## src/rtl/serial_nibble_adder.sv

```systemverilog
// Multi-cycle adder: one 4-bit slice per clock, LS nibble first, carry
// registered between slices. valid/ready operand capture, one-cycle done pulse.
module serial_nibble_adder #(
  parameter int NIBBLES = 4
) (
  input  logic                   clk,
  input  logic                   rst,
  input  logic                   start_valid,
  output logic                   start_ready,
  input  logic [4*NIBBLES-1:0]   a,
  input  logic [4*NIBBLES-1:0]   b,
  output logic [4*NIBBLES-1:0]   sum,
  output logic                   cout,
  output logic                   done,
  output logic                   busy
);

  localparam int W  = 4 * NIBBLES;
  localparam int IW = (NIBBLES > 1) ? $clog2(NIBBLES) : 1;
  localparam logic [IW-1:0] LAST = IW'(NIBBLES - 1);

  typedef enum logic [1:0] {S_IDLE, S_RUN, S_DONE} state_t;

  state_t          r_state;
  state_t          w_next;
  logic [IW-1:0]   r_idx;
  logic            r_carry;
  logic [W-1:0]    r_a;
  logic [W-1:0]    r_b;
  logic [W-1:0]    r_sum;
  logic            r_cout;
  logic [4:0]      w_slice;
  logic            w_last;
  logic            w_accept;

  function automatic logic [3:0] get_nib(input logic [W-1:0] v, input logic [IW-1:0] i);
    logic [3:0] r;
    r = 4'h0;
    for (int n = 0; n < NIBBLES; n++)
      if (i == IW'(n)) r = v[4*n +: 4];
    return r;
  endfunction

  function automatic logic [4:0] add_slice(input logic [3:0] x, input logic [3:0] y,
                                           input logic c);
    return {1'b0, x} + {1'b0, y} + {4'b0000, c};
  endfunction

  assign w_slice  = add_slice(get_nib(r_a, r_idx), get_nib(r_b, r_idx), r_carry);
  assign w_last   = (r_idx == LAST);
  assign w_accept = start_valid && (r_state == S_IDLE);

  always_ff @(posedge clk) begin
    if (rst) r_state <= S_IDLE;
    else     r_state <= w_next;
  end

  always_comb begin
    w_next = r_state;
    case (r_state)
      S_IDLE:  if (start_valid) w_next = S_RUN;
      S_RUN:   if (w_last)      w_next = S_DONE;
      S_DONE:                   w_next = S_IDLE;
      default:                  w_next = S_IDLE;
    endcase
  end

  always_comb begin
    start_ready = (r_state == S_IDLE);
    busy        = (r_state != S_IDLE);
    done        = (r_state == S_DONE);
  end

  // Datapath: operands latched at accept; sum/cout hold until a slice rewrites them
  always_ff @(posedge clk) begin
    if (rst) begin
      r_idx   <= '0;
      r_carry <= 1'b0;
      r_a     <= '0;
      r_b     <= '0;
      r_sum   <= '0;
      r_cout  <= 1'b0;
    end else if (w_accept) begin
      r_a     <= a;
      r_b     <= b;
      r_idx   <= '0;
      r_carry <= 1'b0;
    end else if (r_state == S_RUN) begin
      for (int n = 0; n < NIBBLES; n++)
        if (r_idx == IW'(n)) r_sum[4*n +: 4] <= w_slice[3:0];
      r_carry <= w_slice[4];
      if (w_last) begin
        r_cout <= w_slice[4];
        r_idx  <= '0;
      end else begin
        r_idx  <= r_idx + 1'b1;
      end
    end
  end

  assign sum  = r_sum;
  assign cout = r_cout;

endmodule

```

## config.mk

```make
export PLATFORM = ihp-sg13g2
export DESIGN_NAME = serial_nibble_adder
export DESIGN_NICKNAME = d
export VERILOG_FILES = /design/src/rtl/serial_nibble_adder.sv
export SDC_FILE = /design/constraint.sdc
export NUM_CORES = 1
export LEC_CHECK = 0
export BUFFER_PORTS_ARGS = -buffer_cell sg13g2_buf_1
export CAP_MARGIN = 20
export CORE_AREA = 20 20 121 124
export CTS_BUF_LIST = sg13g2_buf_8
export DETAILED_ROUTE_END_ITERATION = 7
export DIE_AREA = 0 0 141 144
export PLACE_DENSITY = 0.73
export SYNTH_ARGS = -nofsm -noshare
export SYNTH_HDL_FRONTEND = slang
export SYNTH_SLANG_ARGS = --single-unit
export TNS_END_PERCENT = 1
```

## constraint.sdc

```tcl
create_clock -name clk -period 1.8 [get_ports clk]
set_clock_uncertainty 0.15 [all_clocks]
set_input_delay 0.27 -clock clk [delete_from_list [all_inputs] [get_ports clk]]
set_output_delay 0.27 -clock clk [all_outputs]
set_load 0.1 [all_outputs]
```

==> results of run 1 <==
## placed cells by master (no fill, tap or decap), types with 5 or more instances in the layout
master / netlist / layout
xnor2_1: 7 / 7
nand3_1: 7 / 7
dfrbpq_1: 54 / 54
nor2_1: 19 / 18
tiehi: 1 / 54
buf_8: 0 / 9
mux4_1: 8 / 8
a21oi_1: 47 / 47
nor2b_1: 6 / 6
a22oi_1: 5 / 5
buf_1: 16 / 77
buf_2: 1 / 5
inv_1: 3 / 5
o21ai_1: 8 / 8
nand2_1: 85 / 85
## through the flow
step           instances  hold WS (ns)  power (mW)
6_report             421         0.107        2.60
5_1_grt              421         0.100        2.67
4_1_cts              420        0.0981        2.61
3_5_place_dp         409         0.136        1.96
3_3_place_gp         409         0.132        1.96
2_1_floorplan        347         0.127        1.90
## sequential cells by signal, summed over array words and instances, names as in the netlist
| name | flops |
|---|---|
| r_carry | 1 |
| r_state | 2 |
| sum | 16 |
| r_a | 16 |
| cout | 1 |
| r_b | 16 |
| r_idx | 2 |
## what timing repair did
action,CTS,global route
setup buffers,0,1
hold endpoints to repair,0,0
endpoints found under the setup margin,0,6
## worst max-delay path, stage by stage, from the launching register on
cell and delay [ns]:
dfrbpq_1 0.18, buf_2 0.19, buf_1 0.16, mux4_1 0.31, or2_1 0.14, o21ai_1 0.04
buf_2 0.13, buf_1 0.10, nand3_1 0.08, nand3_1 0.05
## per-layer routing
layer	GRT usage [%]	up-vias	share of wire [%]
Metal2	17.0	959	59
Metal3	8.86	20	40
Metal4	0	0	0.83
Metal1	-	1251	-
Metal5	0	-	0
## synth_stat cells (4+ instances only)
library cell  instances  area [um^2]
nor2_1               19          138
dfrbpq_1             54         2650
nor2b_1               6         54.4
a21oi_1              47          426
nand2_1              85          617
a22oi_1               5         54.2
o21ai_1               8         72.6
nand3_1               7         63.5
nand4_1               4         43.5
buf_1                16          116
xnor2_1               7          102
mux4_1                8          305
## cell type report
| class | instances | area [um^2] | area share [%] |
|---|---|---|---|
| inverter | 4 | 23.6 | 0.393 |
| timing repair buffer | 82 | 604 | 10.1 |
| sequential | 54 | 2650 | 44.1 |
| multi-input combinational | 216 | 2110 | 35.1 |
| clock buffer | 9 | 212 | 3.54 |
| clock inverter | 2 | 10.9 | 0.182 |
| tie | 54 | 392 | 6.54 |
## report_power, final
group / internal (mW) / total [mW] / switching (mW)
logic: 0.0852 / 0.245 / 0.160
registers: 1.69 / 1.70 / 0.0193
clock network: 0.371 / 0.645 / 0.274
## cell families after synthesis
group | count (synthesis)
AND/OR/NAND/NOR | 138
AO/OA/AOI/OAI | 63
flip-flops | 54
buffers and inverters | 23
multiplexers | 8
XOR/XNOR | 7
other | 1
## final timing paths
check / startpoint / end / cells after the start
min: a[13] / r_a[13] / 3
max: r_idx[0] / sum[3] / 9
max reg2reg: r_idx[0] / sum[3] / 9
min reg2reg: sum[8] / sum[8] / 2
==> results.toml, run 1 <==
[worst_setup_path]
cp_max_fo = 8
crit_required_ns = 1.70
critPathLaunchType = "register"
critical_path_class = "register to register"
worstPathArrival_ns = 1.56
worstSetupEndpointType = "register"
r2r_setup_slack_ns = 0.14

[timing]
drv_slew = 0
final-hold-violation-count = 0
fin_setup_tns_ns = 0
grt_setup_unrepaired = "no"
setup_viol = 0
clock.fmax_mhz = 603
worst_pin_slew_ns = 0.432
setup_ws_ns = 0.140
fin_crit_sh_pct = 92.2
post-route-min-period_ns = 1.66
drv_fanout = 0
slew_headroom_pct = 82.8

[global_route]
grt_first_pass_wirelength_um = 14200
grt_use_total_pct = 6.23
grt.overflow.total = 0
first_global_vias = 2286
grt_max_degree = 9
antenna_found_initial = 0

[cts]
cts_tree = "built"
clk_latency_ns = 0.17
cts_buffer_depth = 2
clockRootBuffer = "buf_8"
cts.hold.buffers_added = 0
clk_pin_slew_ns = 0.03
numCtsBuffers = 9
cts.sinks = 54
ctsResizeCount = 0
h-tree-depth = 3

[layout]
utilization_pct = 60.5
area_growth_pct = 20.8
drive_gt1_share_pct = 4.51
antenna_cells = 0
final_nets = 456
fillerInstances = 553
fin_area_um2 = 5990

[synth]
synth_comb_area_leader = "simple AND/OR/NAND/NOR gates"
ys_ff_latch = 54
synth_mux_area_share_pct = 6.14
synthSimpleGateAreaFrac_pct = 22.2
ys.flop_type = "dfrbpq_1"
avgSynthCellArea_um2 = 16.9
ys_seq_area_share_pct = 53.3
synth_xor_area_share_pct = 2.05
synth_compound_area_share_pct = 11.9
synthDistinctLibCells = 29
syn-cell-area_um2 = 4960
synthCells = 294
ys_warn_count = 1

[floorplanning]
rows = 26
tap_cells = 0
ios = 55
core_um2 = 9910
chipHeight_um = 144
initial_core_util_pct = 50.1
dieArea_um2 = 20300
die_w_um = 141

[route]
ant_nets = 0
first_iter_violations = 100
wl_per_cell_um = 21.6
wirelength_um = 9080
dr.pass1.iters = 4
route.vias.total = 2230
wl_metal4_um = 75
drc = 0
metal2_length_um = 5380
via_per_inst = 5.30
wl_metal3_um = 3630

[placed_design]
pre_cts_slack_ns = 0.0709
numPortBuffers = 54
dpl_cell_area_um2 = 5760
hpwlAfterDp_um = 7540
place_congestion = 0.503

[job]
max_cap_viol_count = 0

[run_status]
outcome = "completed"

[pwr]
power.leakage_nw = 263
p_per_area_nw_per_um2 = 433
ir_worst_vdd_uv = 2940

[min_path]
hp-class = "input port to register"
Power figures use the tool's default switching activity.
==> run 2: changes to the inputs <==
==> constraint.sdc (replaced) <==
create_clock -name clk -period 1.6 [get_ports clk]
set_clock_uncertainty 0.15 [all_clocks]
set_input_delay 0.24 -clock clk [delete_from_list [all_inputs] [get_ports clk]]
set_output_delay 0.24 -clock clk [all_outputs]
set_load 0.1 [all_outputs]
==> results.toml, run 2 (synthesis gave the netlist of run 1 again) <==
[run_status]
outcome = "completed"

[layout]
final_cell_mix = "nand2_1, buf_1, dfrbpq_1, tiehi, a21oi_1"
final_nets = 461
antenna_cells = 0
seqCellArea_um2 = 2650
layout_commonest_cell = "nand2_1"
multi_input_area_um2 = 2110
drive_gt1_share_pct = 4.93
area_growth_pct = 21.9
fillerInstances = 517
final_cells = 426

[cts]
clk_pin_slew_ns = 0.03
clockRootBuffer = "buf_8"
cts_buffer_depth = 2
cts_tree = "built"
numCtsBuffers = 9
clk_latency_ns = 0.18
cts_setup_buffers = 0
h-tree-depth = 3
cts.sinks = 54

[route]
ant_nets = 0
route.vias.total = 2247
drc = 0
via_per_inst = 5.27
wl_metal3_um = 3700
top_layer = "Metal4"
metal2_length_um = 5300
dr.pass1.iters = 4
first_iter_violations = 102
wl_per_cell_um = 21.5
wl_metal4_um = 136
wirelength_um = 9140

[worst_setup_path]
worstPathArrival_ns = 1.43
critical_path_class = "register to register"
worstSetupEndpointType = "register"
critPathLaunchType = "register"
cp_max_fo = 8
crit_required_ns = 1.51
r2r_setup_slack_ns = 0.07

[floorplanning]
die_w_um = 141
core_um2 = 9910
chipHeight_um = 144
tap_cells = 0
initial_core_util_pct = 50.1
dieArea_um2 = 20300
ios = 55
rows = 26

[timing]
final-hold-violation-count = 0
setup_ws_ns = 0.0743
slew_headroom_pct = 82.9
setup_viol = 0
drv_fanout = 0
fin_crit_sh_pct = 95.4
clock.fmax_mhz = 655
worst_pin_slew_ns = 0.429
post-route-min-period_ns = 1.53
fin_setup_tns_ns = 0
drv_slew = 0

[pwr]
power_frac_comb_pct = 9.5
pwr-share-clk_pct = 25.1
p_sw_uw = 520
p_per_area_nw_per_um2 = 485
switching_share_pct = 17.7
p_seq_share_pct = 65.4
p_int_mw = 2.41
power.leakage_nw = 269
power.total_mw = 2.93
ir_worst_vdd_uv = 5020

[global_route]
antenna_found_initial = 0
grt_max_degree = 9
grt_first_pass_wirelength_um = 14600
grt_use_total_pct = 6.38
grt.overflow.total = 0
first_global_vias = 2360

[min_path]
hp-class = "input port to register"

[placed_design]
numPortBuffers = 54
pre_cts_slack_ns = 0.0369
placed_cells = 415
hpwlAfterDp_um = 7530
place_congestion = 0.501

[job]
max_cap_viol_count = 0
[run 2: worst max-delay path: stages, from the launching register on]
cell and delay [ns]:
dfrbpq_1 0.24, buf_2 0.15, mux4_1 0.28, nor2_1 0.09
nor3_2 0.06, o21ai_1 0.08, buf_2 0.13, buf_1 0.09
nand3_1 0.07, nand3_1 0.05
[run 2: layout make-up]
| class | count | area share [%] |
|---|---|---|
| clock buffer | 9 | 3.51 |
| clock inverter | 2 | 0.180 |
| inverter | 4 | 0.390 |
| multi-input combinational | 216 | 34.8 |
| sequential | 54 | 43.7 |
| tie | 54 | 6.48 |
| timing repair buffer | 87 | 10.9 |
[run 2: per-layer routing]
metal	vias to the layer above	GRT usage, %
Metal2	979	17.0
Metal5	-	0
Metal1	1254	-
Metal3	14	9.19
Metal4	0	0.201
[run 2: timing repair]
action / in CTS / in global routing
setup endpoints to repair: 0 / 6
resized for setup: 0 / 1
endpoints found under the hold margin: 0 / 0
hold buffers: 0 / 0
[run 2: metrics by stage]
stage	hold slack [ns]	utilization (%)	cell area (um^2)
2_1_floorplan	0.127	-	5350
3_3_place_gp	0.132	58.8	5820
3_5_place_dp	0.136	58.8	5820
4_1_cts	0.0611	61.0	6050
5_1_grt	0.0705	61.1	6050
6_report	0.0759	61.1	6050
[run 2: final timing paths]
| kind | startpoint | to | depth (start not counted) |
|---|---|---|---|
| max | r_idx[0] | sum[3] | 9 |
| min | a[4] | r_a[4] | 3 |
| min reg2reg | sum[0] | sum[0] | 2 |
| max reg2reg | r_idx[0] | sum[3] | 9 |
[run 2: power by group through the flow]
stage | clock network, mW | registers, mW | logic [mW]
after CTS | 0.753 | 1.92 | 0.279
after global placement | 0 | 1.94 | 0.272
after detailed placement | 0 | 1.94 | 0.278
after floorplan | 0 | 1.96 | 0.178
after global routing | 0.791 | 1.92 | 0.307
final | 0.736 | 1.92 | 0.279
==> run 3: changes to the inputs <==
--- a/config.mk
+++ b/config.mk
@@ -5,13 +5,12 @@
 export SDC_FILE = /design/constraint.sdc
 export NUM_CORES = 1
 export LEC_CHECK = 0
-export BUFFER_PORTS_ARGS = -buffer_cell sg13g2_buf_1
 export CAP_MARGIN = 20
 export CORE_AREA = 20 20 121 124
-export CTS_BUF_LIST = sg13g2_buf_8
 export DETAILED_ROUTE_END_ITERATION = 7
 export DIE_AREA = 0 0 141 144
-export PLACE_DENSITY = 0.73
+export DONT_BUFFER_PORTS = 1
+export PLACE_DENSITY = 0.67
 export SYNTH_ARGS = -nofsm -noshare
 export SYNTH_HDL_FRONTEND = slang
 export SYNTH_SLANG_ARGS = --single-unit
==> results.toml, run 3 (synthesis gave the netlist of run 1 again) <==
[timing]
setup_ws_ns = 0.105
hold_slack_ns = 0.0324
grt_setup_unrepaired = "no"
setup_viol = 0
final-hold-violation-count = 0
worst_pin_slew_ns = 0.442
fin_setup_tns_ns = 0
drv_fanout = 0
clock.fmax_mhz = 669
post-route-min-period_ns = 1.50
slew_headroom_pct = 82.4
drv_slew = 0
fin_crit_sh_pct = 93.4

[floorplanning]
core_um2 = 9910
tap_cells = 0
die_w_um = 141
ios = 55
rows = 26
chipHeight_um = 144
initial_core_util_pct = 50.1
dieArea_um2 = 20300

[worst_setup_path]
worstReg2RegEnd = "sum[3]"
startpoint = "r_idx[0]"
crit_required_ns = 1.57
crit_path_cell_trace = "buf_2 -> mux4_1 -> a21oi_2 -> nor3_2 -> o21ai_1 -> buf_2 -> buf_1 -> nand3b_1 -> nand3_1"
max_stage_delay_ns = 0.30
r2r_setup_slack_ns = 0.10
r2r_start = "r_idx[0]"
cp_common_cell = "buf_2"
cp_max_fo = 7
critPathLaunchType = "register"
worstPathArrival_ns = 1.46
worstSetupEndpointType = "register"
slowest_stage = "mux4_1"
critical_path_class = "register to register"
reg2reg_depth = 9

[min_path]
min_delay_path_depth = 3
hp-class = "input port to register"
hp-start = "rst"
min_to = "r_carry"

[placed_design]
hpwlAfterDp_um = 6990
placed_cells = 362
dpl_cell_area_um2 = 5450
place_congestion = 0.510
pre_cts_slack_ns = 0.0179
numPortBuffers = 0

[cts]
clockRootBuffer = "buf_4"
cts.sinks = 54
clk_latency_ns = 0.23
clk_pin_slew_ns = 0.05
cts_buffer_depth = 2
h-tree-depth = 3
numCtsBuffers = 9
cts_tree = "built"

[route]
route.vias.total = 2319
wirelength_um = 9880
wl_per_cell_um = 23.6
via_per_inst = 5.55
drc = 0
dr.pass1.iters = 4
ant_nets = 0
first_iter_violations = 150

[layout]
final_cells = 418
final_nets = 453
fin_area_um2 = 6270
layout_commonest_cell = "nand2_1"
area_growth_pct = 26.3
final_cell_mix = "nand2_1, dfrbpq_1, tiehi"
antenna_cells = 0
fillerInstances = 515
drive_gt1_share_pct = 7.66

[global_route]
grt_max_degree = 39
grt_use_total_pct = 6.74
grt_first_pass_wirelength_um = 15400
antenna_found_initial = 0
grt.overflow.total = 0
first_global_vias = 2344

[pwr]
ir_worst_vdd_uv = 5290
p_per_area_nw_per_um2 = 434
power.leakage_nw = 258

[run_status]
outcome = "completed"

[job]
max_cap_viol_count = 0
run 3: through the flow:
step	power (mW)	utilization [%]
5_1_grt	2.82	63.3
3_5_place_dp	2.18	55.0
4_1_cts	2.73	62.5
3_3_place_gp	2.17	55.0
6_report	2.72	63.3
2_1_floorplan	2.14	-
run 3: worst max-delay path: cells and delay by family, from the launching register on:
family / cells / cell delay [ns]
compound gates: 2 / 0.20
buf+inv: 3 / 0.34
flops: 1 / 0.19
mux: 1 / 0.30
simple gates: 3 / 0.21
run 3: area by class of cell:
| class | count | area [um^2] | area share (%) |
|---|---|---|---|
| Timing Repair Buffer | 79 | 960 | 15.3 |
| Clock inverter | 2 | 10.9 | 0.174 |
| Tie cell | 54 | 392 | 6.25 |
| Clock buffer | 9 | 131 | 2.08 |
| Sequential cell | 54 | 2650 | 42.2 |
| Inverter | 4 | 23.6 | 0.376 |
| Multi-Input combinational cell | 216 | 2110 | 33.6 |
run 3: how the worst max path moves through the flow:
stage	cells past startpoint	slack, ns	to
after floorplan	3	0.07	busy
after global placement	8	0.07	sum[3]
after detailed placement	8	0.02	sum[3]
after CTS	8	0.008	sum[3]
after global routing	6	0.01	r_b[8]
final	9	0.10	sum[3]
run 3: per-layer routing:
| metal | track usage [%] | wire [um] | part of all wire [%] |
|---|---|---|---|
| Metal2 | 18.5 | 5470 | 55 |
| Metal4 | 0 | 311 | 3.1 |
| Metal5 | 0 | 24 | 0.24 |
| Metal3 | 9.49 | 4080 | 41 |
run 3: what timing repair did:
item	4_1_cts	5_1_grt
setup buffers	0	1
hold buffers	37	0
endpoints found under the setup margin	0	9
hold endpoints to repair	42	0
gates resized for setup	0	4
run 3: where the power goes:
group	internal, mW	switching, mW
Clock	0.211	0.282
Combinational	0.137	0.178
Sequential	1.89	0.0238
